==> src/rtl/tagger_pkg.sv <==
// Shared word-format constants and event record for the time-tagger readout path.
package tagger_pkg;

    localparam int TIME_BITS_DEF    = 27;
    localparam int CHANNEL_BITS_DEF = 4;
    localparam int EPOCH_BITS_DEF   = 37;
    localparam int STAMP_BITS       = TIME_BITS_DEF + EPOCH_BITS_DEF;

    localparam int TAG_TYPE_BIT   = 31;
    localparam int MARKER_OVF_BIT = 30;
    localparam int CHANNEL_LSB    = 27;
    localparam int TIME_LSB       = 0;

    typedef struct packed {
        logic [CHANNEL_BITS_DEF-1:0] channel;
        logic [STAMP_BITS-1:0]       stamp;
        logic                        overflow;
    } event_t;

endpackage

==> src/rtl/tagger_readout_buffer.sv <==
// Two-entry event FIFO between the decoder and the host handshake.
// Push while full is ignored unless a pop frees the slot in the same cycle.
module tagger_readout_buffer
    import tagger_pkg::*;
(
    input  logic       clk,
    input  logic       rst_n,
    input  logic       push,
    input  event_t     push_data,
    input  logic       pop,
    output event_t     head,
    output logic [1:0] count
);

    event_t mem [2];
    logic   wr_ptr;
    logic   rd_ptr;
    logic   do_push;
    logic   do_pop;

    assign do_pop  = pop && (count != 2'd0);
    assign do_push = push && ((count != 2'd2) || do_pop);
    assign head    = mem[rd_ptr];

    always_ff @(posedge clk or negedge rst_n) begin
        if (!rst_n) begin
            mem[0] <= '0;
            mem[1] <= '0;
            wr_ptr <= 1'b0;
            rd_ptr <= 1'b0;
            count  <= 2'd0;
        end else begin
            if (do_push) begin
                mem[wr_ptr] <= push_data;
                wr_ptr      <= ~wr_ptr;
            end
            if (do_pop) begin
                rd_ptr <= ~rd_ptr;
            end
            count <= count + {1'b0, do_push} - {1'b0, do_pop};
        end
    end

endmodule

==> src/rtl/tagger_readout.sv <==
// Tag FIFO reader: decodes tag/marker words, extends time with a rollover epoch,
// and presents events on valid/ready. Optional counters under TAGGER_READOUT_STATS_EN.
module tagger_readout
    import tagger_pkg::*;
#(
    parameter int TIME_BITS    = TIME_BITS_DEF,
    parameter int CHANNEL_BITS = CHANNEL_BITS_DEF,
    parameter int EPOCH_BITS   = EPOCH_BITS_DEF
) (
    input  logic                            clk,
    input  logic                            rst_n,
    input  logic                            read_empty,
    output logic                            read_enable,
    input  logic [31:0]                     read_data,
    input  logic [(1<<CHANNEL_BITS)-1:0]    conf_enable_channel,
    output logic                            out_valid,
    input  logic                            out_ready,
    output logic [CHANNEL_BITS-1:0]         out_channel,
    output logic [TIME_BITS+EPOCH_BITS-1:0] out_time,
    output logic                            out_overflow,
    output logic [15:0]                     stat_overflows,
    output logic [31:0]                     stat_tags
);

    localparam logic [EPOCH_BITS-1:0] EPOCH_ONE = {{(EPOCH_BITS-1){1'b0}}, 1'b1};

    logic                    inflight;
    logic [EPOCH_BITS-1:0]   epoch;
    logic                    pending_overflow;
    logic [1:0]              buf_count;
    logic                    buf_push;
    logic                    pop;
    event_t                  buf_data;
    event_t                  buf_head;
    logic                    is_marker;
    logic                    is_ovf;
    logic                    tag_enabled;
    logic [CHANNEL_BITS-1:0] word_channel;
    logic [2:0]              occupancy;

    assign pop       = out_valid && out_ready;
    assign out_valid = (buf_count != 2'd0);

    // A pop this cycle frees a slot before the requested word can land, so it
    // counts as space already; this is what keeps one word per cycle streaming.
    assign occupancy   = {1'b0, buf_count} + {2'b00, inflight} - {2'b00, pop};
    assign read_enable = rst_n && !read_empty && (occupancy < 3'd2);

    assign is_marker    = read_data[TAG_TYPE_BIT];
    assign is_ovf       = read_data[MARKER_OVF_BIT];
    assign word_channel = read_data[CHANNEL_LSB +: CHANNEL_BITS];
    assign tag_enabled  = conf_enable_channel[word_channel];
    assign buf_push     = inflight && !is_marker && tag_enabled;

    always_comb begin
        buf_data          = '0;
        buf_data.channel  = word_channel;
        buf_data.stamp    = {epoch, read_data[TIME_LSB +: TIME_BITS]};
        buf_data.overflow = pending_overflow;
    end

    always_ff @(posedge clk or negedge rst_n) begin
        if (!rst_n) begin
            inflight         <= 1'b0;
            epoch            <= '0;
            pending_overflow <= 1'b0;
        end else begin
            inflight <= read_enable;
            if (inflight && is_marker) begin
                if (is_ovf) begin
                    pending_overflow <= 1'b1;
                end else begin
                    epoch <= epoch + EPOCH_ONE;
                end
            end else if (buf_push) begin
                pending_overflow <= 1'b0;
            end
        end
    end

    tagger_readout_buffer u_buffer (
        .clk       (clk),
        .rst_n     (rst_n),
        .push      (buf_push),
        .push_data (buf_data),
        .pop       (pop),
        .head      (buf_head),
        .count     (buf_count)
    );

    assign out_channel  = buf_head.channel;
    assign out_time     = buf_head.stamp;
    assign out_overflow = buf_head.overflow;

`ifdef TAGGER_READOUT_STATS_EN
    logic [15:0] ovf_count;
    logic [31:0] tag_count;

    always_ff @(posedge clk or negedge rst_n) begin
        if (!rst_n) begin
            ovf_count <= 16'd0;
            tag_count <= 32'd0;
        end else begin
            if (inflight && is_marker && is_ovf && (ovf_count != 16'hFFFF)) begin
                ovf_count <= ovf_count + 16'd1;
            end
            if (pop) begin
                tag_count <= tag_count + 32'd1;
            end
        end
    end

    assign stat_overflows = ovf_count;
    assign stat_tags      = tag_count;
`else
    assign stat_overflows = 16'd0;
    assign stat_tags      = 32'd0;
`endif

endmodule

==> config.mk <==
export PLATFORM = ihp-sg13g2
export DESIGN_NAME = tagger_readout
export DESIGN_NICKNAME = d
export VERILOG_FILES = /design/src/rtl/tagger_pkg.sv /design/src/rtl/tagger_readout_buffer.sv /design/src/rtl/tagger_readout.sv
export SDC_FILE = /design/constraint.sdc
export NUM_CORES = 1
export LEC_CHECK = 0
export ABC_AREA = 1
export BUFFER_PORTS_ARGS = -buffer_cell sg13g2_buf_2
export CORE_ASPECT_RATIO = 1.75
export CORE_MARGIN = 22
export CORE_UTILIZATION = 60
export DETAILED_ROUTE_END_ITERATION = 16
export PLACE_DENSITY_LB_ADDON = 0.1
export SYNTH_ARGS = -nofsm -noshare
export SYNTH_HDL_FRONTEND = slang
export SYNTH_SLANG_ARGS = --single-unit
==> constraint.sdc <==
create_clock -name clk -period 2.5 [get_ports clk]
set_input_delay 0.125 -clock clk [delete_from_list [all_inputs] [get_ports clk]]
set_output_delay 0.125 -clock clk [all_outputs]
set_load 0.02 [all_outputs]
==> results of run 1 <==
## power by group
part	internal, mW	switching (mW)
clock network	1.91	0.918
registers	4.84	0.250
logic	0.940	0.996
## state kept, by name (all words and copies together) (netlist names)
| signal | flops |
|---|---|
| u_buffer.count | 2 |
| epoch | 37 |
| u_buffer.wr_ptr | 1 |
| pending_overflow | 1 |
| u_buffer.rd_ptr | 1 |
| u_buffer.mem | 138 |
| inflight | 1 |
## how the worst max path moves through the flow
stage                              start  cells after the start  slack [ns]                             to
floorplan           epoch[0]$_DFFE_PN0P_                     10        1.23          epoch[35]$_DFFE_PN0P_
global placement           read_data[29]                     13        0.61   u_buffer.mem[58]$_DFFE_PN0P_
detailed placement         read_data[29]                     14        0.54  u_buffer.mem[102]$_DFFE_PN0P_
CTS                        read_data[31]                     11        0.61          epoch[35]$_DFFE_PN0P_
global route        epoch[0]$_DFFE_PN0P_                      9        0.38          epoch[35]$_DFFE_PN0P_
finish                     read_data[31]                     11        0.63          epoch[35]$_DFFE_PN0P_
## metrics by stage
stage	instances	setup slack (ns)	hold slack (ns)	utilization
finish	1208	0.626	0.0901	0.741
global route	1208	0.383	0.0880	0.741
CTS	1208	0.611	0.0602	0.741
detailed placement	1114	0.535	0.283	0.658
global placement	1114	0.612	0.281	0.658
floorplan	997	1.23	0.222	-
## kinds of logic (layout without fill, tap and decap cells)
| family | Yosys count | count (layout) | synth area share |
|---|---|---|---|
| AOI/OAI and AO/OA | 19 | 19 | 0.0114 |
| DFF | 181 | 181 | 0.563 |
| and+or+nand+nor | 524 | 524 | 0.253 |
| buffers and inverters | 131 | 342 | 0.0690 |
| other | 1 | 48 | 0.000461 |
| muxes | 69 | 69 | 0.0795 |
| xor gates and xnor gates | 25 | 25 | 0.0230 |
## final cells by class
type / count / area, um^2 / area share
timing repair buffer: 245 / 2340 / 0.122
clock inverter: 11 / 59.9 / 0.00313
clock buffer: 49 / 1500 / 0.0787
inverter: 37 / 207 / 0.0108
tie: 48 / 348 / 0.0182
multi-input combinational: 637 / 5780 / 0.303
sequential: 181 / 8870 / 0.464
## per-layer routing
layer	up-vias	track usage	wire, um
Metal2	2975	0.263	16800
Metal5	-	0	0
Metal4	0	0.00235	581
Metal1	3529	-	-
Metal3	77	0.142	13100
## cell usage in the layout, fill, tap and decap left out
cell type,instances
nand4_1,4
nor2_2,4
inv_4,1
buf_8,33
inv_1,47
nor2b_1,11
buf_16,16
tielo,48
nand3b_1,2
xor2_1,10
o21ai_1,1
nand3_1,19
buf_1,74
mux2_1,69
nand2_1,439
xnor2_1,15
nor3_2,3
a21oi_2,1
dlygate4sd3_1,34
nor2_1,13
nand2_2,4
nand2b_1,13
a21oi_1,16
dfrbpq_1,181
nor4_1,3
nor3_1,8
or2_1,1
buf_4,1
buf_2,136
a22oi_1,1
## critical path, cell delays in order
cell and delay [ns]:
dlygate4sd3_1 0.36, buf_2 0.10, nand2_2 0.06, nor2_2 0.12
nand2_2 0.15, nor3_2 0.19, nand4_1 0.46, nor3_2 0.33
nand3_1 0.13, nand2_1 0.05, nand2_1 0.04
## repair_timing
item / 4_1_cts / 5_1_grt
hold buffers: 34 / 0
resized for setup: 0 / 0
endpoints found under the setup margin: 0 / 0
hold endpoints to repair: 66 / 0
==> results.py, run 1 <==
metrics = {
    "clock_tree": {
        "clk_latency_ns": 0.37,
        "cts.sinks": 181,
        "clk_pin_slew_worst_paths_ns": 0.03,
        "clk_path_buf_depth": 3,
        "cts_tree": "done",
        "numCtsBuffers": 49,
        "clockRootBuffer": "buf_8",
        "cts_htree_levels": 5,
        "cts_setup_buffers": 0,
    },
    "worst_setup_path": {
        "r2r-start": "epoch[0]$_DFFE_PN0P_",
        "crit_path_start_kind": "input pin",
        "crit_arrival_ns": 2.12,
        "cp-end-kind": "flop",
        "rr_endpoint": "epoch[35]$_DFFE_PN0P_",
        "reg2reg_depth": 9,
        "reg2reg_slack_ns": 0.64,
        "path_max_fanout": 6,
        "cp_data_required_time_ns": 2.75,
        "crit_type": "in -> reg",
    },
    "yosys": {
        "synth_most_common_cell": "nand2_1",
        "yosysUniqueCellTypes": 29,
        "syn_area_per_cell_um2": 16.6,
        "synth-seq-cells": 181,
        "ys_seq_area_frac": 0.563,
        "synth-main-ff-cell": "dfrbpq_1",
        "synth_area_um2": 15700,
        "synth_area_leaders": "dfrbpq_1, nand2_1, mux2_1",
        "yosysWarnings": 1,
        "synth_common_cells": "nand2_1, dfrbpq_1, buf_1",
        "yosysTopAreaCellShare": 0.563,
        "synthCells": 950,
        "synth.largest_area_cell": "dfrbpq_1",
    },
    "worst_hold_path": {
        "worstHoldEndpoint": "u_buffer.mem[136]$_DFFE_PN0P_",
        "hold_class": "in -> reg",
        "hp-start": "read_data[29]",
        "whs_path_depth": 4,
    },
    "grt": {
        "grt_start_max_net_pins": 17,
        "antenna_found_initial": 0,
        "grt_overflow_total": 0,
        "grtUsageTotal": 0.0977,
        "grt_pass1_vias": 6927,
        "grt_pass1_wl_mm": 47.7,
    },
    "routing": {
        "drc": 0,
        "routed_via_density": 5.45,
        "avgRoutedWirePerCell_um": 25.2,
        "first_pass_iters": 4,
        "drtIter0Drc": 288,
        "vias": 6581,
        "drt-total-wl_mm": 30.5,
        "ant_nets": 0,
    },
    "power": {
        "cellPowerDensity_nw_per_um2": 516,
        "vdd_ir_drop_max_uv": 59700,
        "p_leak_nw": 556,
        "total_power_mw": 9.86,
    },
    "finish": {
        "postLayoutCellArea_um2": 19100,
        "fill_cells": 1123,
        "area_growth_syn_to_layout_pct": 21.4,
        "drive_above_1_share": 0.165,
        "diodes": 0,
        "nets": 1251,
    },
    "timing": {
        "setup_tns_ns": 0,
        "rsz0062_at_grt": "no",
        "fin_crit_ns": 1.87,
        "final-hold-violation-count": 0,
        "finClkSkew_ns": 0.00791,
        "drv_fanout": 1,
        "maxSlewHeadroom": 0.808,
        "post-route-period-util": 0.750,
        "setup_violations": 0,
        "slew_viol_final": 0,
        "worst_pin_slew_ns": 0.481,
        "fmax_mhz": 534,
    },
    "place": {
        "port_buffers": 122,
        "gp_congestion": 0.550,
        "dp_hpwl_mm": 22.9,
        "place_area_um2": 17000,
    },
    "status": {
        "violations": "fanout limit",
        "outcome": "complete, but fails checks",
    },
    "die": {
        "dieArea_um2": 43000,
        "io_pins": 171,
        "fp.dieW_um": 166,
        "core.rowCount": 56,
        "die_height_um": 258,
        "start_util": 0.610,
        "core_um2": 25800,
        "taps": 0,
    },
    "flow_run": {
        "drv_cap": 0,
    },
}
Power figures use the tool's default switching activity.
==> inputs of run 2 (changes only) <==
CORE_UTILIZATION = 56   (was 60)
clock period = 1.9 ns   (was 2.5 ns; I/O delays follow)
==> run 2 against run 1 <==
  * The flow still finishes with violations (fanout limit)
  * Cell count up 0.83%
  * Flip-flop and latch count unchanged
  * Die area up 5.6%
  * Register-to-register slack worse by 0.36 ns
  * Non-clock buffer count up 10
  * Core utilization down 4.8 points
  * Worst hold slack about the same
  * Clock power up 32%
  * Total power up 32%
  * Clock skew about the same
  * Critical path type is now reg -> reg
==> results.py, run 2 (same netlist as run 1, synthesis figures left out) <==
metrics = {
    "status": {
        "outcome": "complete, but fails checks",
        "violations": "fanout limit",
    },
    "flow_run": {
        "drv_cap": 0,
    },
    "grt": {
        "grt_start_max_net_pins": 17,
        "grt_pass1_wl_mm": 47.4,
        "antenna_found_initial": 0,
        "grt_pass1_vias": 6994,
        "grt_overflow_total": 0,
        "grtUsageTotal": 0.0916,
    },
    "timing": {
        "slew_viol_final": 0,
        "fmax_mhz": 616,
        "final-hold-violation-count": 0,
        "post-route-period-util": 0.855,
        "drv_fanout": 1,
        "rsz0062_at_grt": "no",
        "maxSlewHeadroom": 0.862,
        "worst_pin_slew_ns": 0.347,
        "fin_ws_ns": 0.275,
        "setup_tns_ns": 0,
        "fin_crit_ns": 1.62,
        "setup_violations": 0,
        "finClkSkew_ns": 0.00828,
    },
    "worst_setup_path": {
        "crit_arrival_ns": 1.87,
        "worst-path-stages": 9,
        "cp_slowest_cell": "nor3_2",
        "cp-end-kind": "flop",
        "path_cells": "nand2_2 > nor2_2 > nand2_2 > nor3_2 > nand4_1 > buf_1 > nor3_2 > nand4_1 > nand2_1",
        "reg2reg_depth": 9,
        "cp_data_required_time_ns": 2.14,
        "path_max_fanout": 6,
        "max_stage_delay_ns": 0.22,
        "critical_path_buf_inv_count": 1,
        "crit_path_start_kind": "flop",
        "crit_type": "reg -> reg",
        "critPathTopFamily": "simple AND/OR/NAND/NOR gates",
    },
    "power": {
        "p_sw_frac": 0.220,
        "combPwrFrac": 0.198,
        "internal-power_mw": 10.1,
        "p_leak_nw": 657,
        "p_clk_frac": 0.287,
        "cellPowerDensity_nw_per_um2": 677,
        "vdd_ir_drop_max_uv": 11900,
        "power_switching_mw": 2.85,
        "pwr-share-seq": 0.514,
    },
    "clock_tree": {
        "cts-resized-gates": 0,
        "clk_path_buf_depth": 3,
        "cts_htree_levels": 5,
        "clockRootBuffer": "buf_8",
        "cts_setup_buffers": 0,
        "hold_buffers": 35,
        "clk_latency_ns": 0.37,
        "clk_pin_slew_worst_paths_ns": 0.03,
        "cts.sinks": 181,
        "numCtsBuffers": 49,
        "cts_tree": "done",
    },
    "die": {
        "io_pins": 171,
        "die_height_um": 266,
        "core_um2": 27700,
        "dieArea_um2": 45400,
        "core.rowCount": 58,
        "fp.dieW_um": 171,
        "start_util": 0.569,
        "taps": 0,
    },
    "routing": {
        "drt-total-wl_mm": 30.6,
        "avgRoutedWirePerCell_um": 25.1,
        "vias": 6581,
        "metal3_wirelength_mm": 13.1,
        "ant_nets": 0,
        "routed_via_density": 5.40,
        "drc": 0,
        "drtIter0Drc": 297,
        "wl_metal2_mm": 17.0,
        "wl_metal4_um": 615,
        "first_pass_iters": 4,
    },
    "place": {
        "port_buffers": 122,
        "dp_hpwl_mm": 22.6,
        "pre_cts_ws_ns": 0.193,
        "gp_congestion": 0.521,
    },
    "finish": {
        "final_common_cell": "nand2_1",
        "diodes": 0,
        "multi_input_area_um2": 5780,
        "nets": 1261,
        "fill_cells": 1339,
        "largest_reg_flops": 138,
        "drive_above_1_share": 0.154,
        "final_cell_mix": "nand2_1, dfrbpq_1, buf_2",
        "regMostFlops": "u_buffer.mem",
        "top_regs": "u_buffer.mem: 138 flops, epoch: 37 flops, u_buffer.count: 2 flops",
        "seq_area_um2": 8870,
        "area_growth_syn_to_layout_pct": 21.7,
    },
    "worst_hold_path": {
        "whs_path_depth": 4,
        "hold_class": "in -> reg",
    },
}
[run 2: area by class of cell]
type / instances / share of cell area
Clock buffer: 49 / 0.0785
Clock inverter: 11 / 0.00312
Inverter: 37 / 0.0108
Multi-Input combinational cell: 637 / 0.302
Sequential cell: 181 / 0.463
Tie cell: 48 / 0.0182
Timing Repair Buffer: 255 / 0.125
[run 2: power by group through the flow]
| stage | Clock [mW] | Sequential, mW | Combinational, mW |
|---|---|---|---|
| after floorplan | 0 | 6.62 | 1.72 |
| after global placement | 0 | 6.71 | 2.51 |
| after detailed placement | 0 | 6.72 | 2.53 |
| after CTS | 3.76 | 6.68 | 2.60 |
| after global routing | 3.92 | 6.74 | 2.83 |
| final | 3.73 | 6.68 | 2.58 |
[run 2: metal layers]
layer	global-route usage	share of wire	vias to the layer above
Metal1	-	-	3553
Metal2	0.246	0.55	2950
Metal3	0.133	0.43	78
Metal4	0.000300	0.020	0
Metal5	0	0	-
[run 2: worst reg2reg max path, stage delays in order (launching register included)]
cell      delay, ns
dfrbpq_1       0.20
nand2_2        0.06
nor2_2         0.13
nand2_2        0.17
nor3_2         0.20
nand4_1        0.13
buf_1          0.18
nor3_2         0.22
nand4_1        0.15
nand2_1        0.06
[run 2: metrics by stage]
stage                     cell area (um^2)   util  std cells  power (mW)  hold slack [ns]
final                                19200  0.693       1218        13.0           0.0896
after detailed placement             17000  0.615       1123        9.25            0.267
after CTS                            19200  0.693       1218        13.0           0.0578
after floorplan                      16100      -        997        8.34            0.192
after global placement               17000  0.615       1123        9.22            0.265
after global routing                 19200  0.693       1218        13.5           0.0883
[run 2: final timing paths]
check / from / slack [ns] / endpoint
worst max-delay path: inflight$_DFF_PN0_ / 0.28 / epoch[35]$_DFFE_PN0P_
worst min-delay path: read_data[29] / 0.09 / u_buffer.mem[136]$_DFFE_PN0P_
worst max register to register: inflight$_DFF_PN0_ / 0.28 / epoch[35]$_DFFE_PN0P_
worst min register to register: u_buffer.mem[8]$_DFFE_PN0P_ / 0.29 / u_buffer.mem[8]$_DFFE_PN0P_
max in group asynchronous: rst_n / 0.87 / u_buffer.mem[23]$_DFFE_PN0P_
min in group asynchronous: rst_n / 0.32 / u_buffer.mem[59]$_DFFE_PN0P_
==> inputs of run 3 (changes only) <==
CORE_UTILIZATION = 30   (was 56)
HOLD_SLACK_MARGIN = 0.03   (was unset)
==> run 3 against run 2 <==
  * The flow still finishes with violations (fanout limit)
  * Total power up 12%
  * Design area up 4.1%
  * Count of clock-buffer cells in the layout unchanged
  * Sequential power about the same
  * Worst hold slack worse by 0.0019 ns
  * Cell count about the same
  * Clock skew down 0.0021 ns
==> results.py, run 3 (same netlist as run 1, synthesis figures left out) <==
metrics = {
    "die": {
        "fp.dieW_um": 217,
        "core.rowCount": 79,
        "dieArea_um2": 75400,
        "io_pins": 171,
        "die_height_um": 347,
        "start_util": 0.305,
        "core_um2": 51600,
        "taps": 0,
    },
    "worst_setup_path": {
        "critical_path.most_common_cell": "nand2_1",
        "max_stage_delay_ns": 0.34,
        "crit_type": "in -> reg",
        "r2r-start": "epoch[6]$_DFFE_PN0P_",
        "cp_slowest_cell": "dlygate4sd3_1",
        "path_cells": "dlygate4sd3_1 > buf_2 > inv_4 > a21oi_1 > nand2_1 > nand3_1 > nand3_1 > a21oi_2 > nand2_1 > nor2_1 > buf_2 > buf_2 > nand2_1 > nand2_1",
        "reg2reg_depth": 9,
        "reg2reg_slack_ns": 0.24,
        "critPathTopFamily": "buffers and inverters",
        "rr_endpoint": "epoch[35]$_DFFE_PN0P_",
        "crit_path_start_kind": "input pin",
        "crit_arrival_ns": 1.84,
        "crit_start": "read_data[27]",
        "cp-end-kind": "flop",
        "critical_path_buf_inv_count": 5,
        "path_max_fanout": 8,
        "cp_data_required_time_ns": 2.08,
    },
    "finish": {
        "regMostFlops": "u_buffer.mem",
        "final_cell_mix": "nand2_1, dfrbpq_1, buf_2",
        "nets": 1260,
        "area_growth_syn_to_layout_pct": 26.8,
        "postLayoutCellArea_um2": 20000,
        "largest_reg_flops": 138,
        "fin_cells": 1217,
        "drive_above_1_share": 0.171,
        "fill_cells": 3263,
        "top_regs": "u_buffer.mem: 138 flops, epoch: 37 flops, u_buffer.count: 2 flops",
        "diodes": 0,
        "final_common_cell": "nand2_1",
    },
    "timing": {
        "maxSlewHeadroom": 0.893,
        "drv_fanout": 1,
        "final-hold-violation-count": 0,
        "rsz0062_at_grt": "no",
        "fin_crit_ns": 1.66,
        "setup_tns_ns": 0,
        "hold_ws_ns": 0.0877,
        "fmax_mhz": 601,
        "worst_pin_slew_ns": 0.269,
        "finClkSkew_ns": 0.00620,
        "post-route-period-util": 0.875,
        "setup_violations": 0,
        "slew_viol_final": 0,
    },
    "grt": {
        "grt_overflow_total": 0,
        "grtUsageTotal": 0.0624,
        "grt_pass1_wl_mm": 52.4,
        "antenna_found_initial": 0,
        "grt_start_max_net_pins": 17,
        "grt_pass1_vias": 7157,
    },
    "clock_tree": {
        "clk_latency_ns": 0.30,
        "clockRootBuffer": "buf_16",
        "cts.sinks": 181,
        "cts_tree": "done",
        "clk_pin_slew_worst_paths_ns": 0.02,
        "clk_path_buf_depth": 3,
        "numCtsBuffers": 49,
        "cts_htree_levels": 5,
    },
    "power": {
        "p_leak_nw": 2100,
        "cellPowerDensity_nw_per_um2": 726,
        "total_power_mw": 14.5,
        "vdd_ir_drop_max_uv": 11900,
    },
    "routing": {
        "first_pass_iters": 4,
        "avgRoutedWirePerCell_um": 28.4,
        "drt-total-wl_mm": 34.6,
        "drc": 0,
        "vias": 6446,
        "ant_nets": 0,
        "routed_via_density": 5.30,
        "drtIter0Drc": 203,
    },
    "place": {
        "gp_congestion": 0.525,
        "place_area_um2": 17100,
        "dp_hpwl_mm": 26.4,
        "port_buffers": 122,
        "dp_cells": 1124,
    },
    "worst_hold_path": {
        "hold_class": "in -> async",
    },
    "status": {
        "outcome": "complete, but fails checks",
        "violations": "fanout limit",
    },
    "flow_run": {
        "drv_cap": 0,
    },
}
## run 3: changes by cell type in the layout (fill, tap and decap cells not counted), sizes merged
cell	before	now
buf	269	270
dlygate4sd3	35	33
## run 3: final cells by class
cell class	count	area, um^2	share of cell area
sequential	181	8870	0.444
clock buffer	49	2220	0.111
timing repair buffer	254	2470	0.124
tie	48	348	0.0175
clock inverter	11	59.9	0.00300
multi-input combinational	637	5780	0.290
inverter	37	207	0.0104
## run 3: layer usage
metal	up-vias	wire, um	GRT usage
Metal1	3552	-	-
Metal2	2874	19900	0.165
Metal3	20	14400	0.0925
Metal4	0	186	0
Metal5	-	0	0
## run 3: where the power goes
part	internal (mW)	switching [mW]	total, mW
sequential	6.38	0.314	6.69
clock	3.75	1.47	5.22
combinational	1.25	1.32	2.57
total	11.4	3.10	14.5
## run 3: timing repair
action	4_1_cts	5_1_grt
endpoints found under the hold margin	63	0
resized for setup	0	0
setup buffers	0	0
hold buffers	33	0
## run 3: worst max path at each step
| stage | cells past startpoint | slack, ns | end |
|---|---|---|---|
| 6_report | 14 | 0.24 | u_buffer.mem[23]$_DFFE_PN0P_ |
| 5_1_grt | 8 | 0.005 | epoch[35]$_DFFE_PN0P_ |
| 4_1_cts | 9 | 0.21 | epoch[35]$_DFFE_PN0P_ |
| 3_5_place_dp | 13 | 0.18 | u_buffer.mem[125]$_DFFE_PN0P_ |
| 3_3_place_gp | 13 | 0.21 | u_buffer.mem[127]$_DFFE_PN0P_ |
| 2_1_floorplan | 10 | 0.63 | epoch[35]$_DFFE_PN0P_ |
## run 3: worst reg2reg max path, stage delays in order (launching register included)
cell and delay [ns]:
dfrbpq_1 0.24, nand2_1 0.08, inv_1 0.04, nand2b_1 0.15, nor3_2 0.24, nand4_1 0.18, buf_1 0.17, nor3_2 0.22
nand4_1 0.16, nand2_1 0.06
## run 3: through the flow
step	setup slack [ns]	utilization
floorplan	0.626	-
global placement	0.206	0.332
detailed placement	0.184	0.332
CTS	0.206	0.387
global route	0.00505	0.387
finish	0.237	0.387
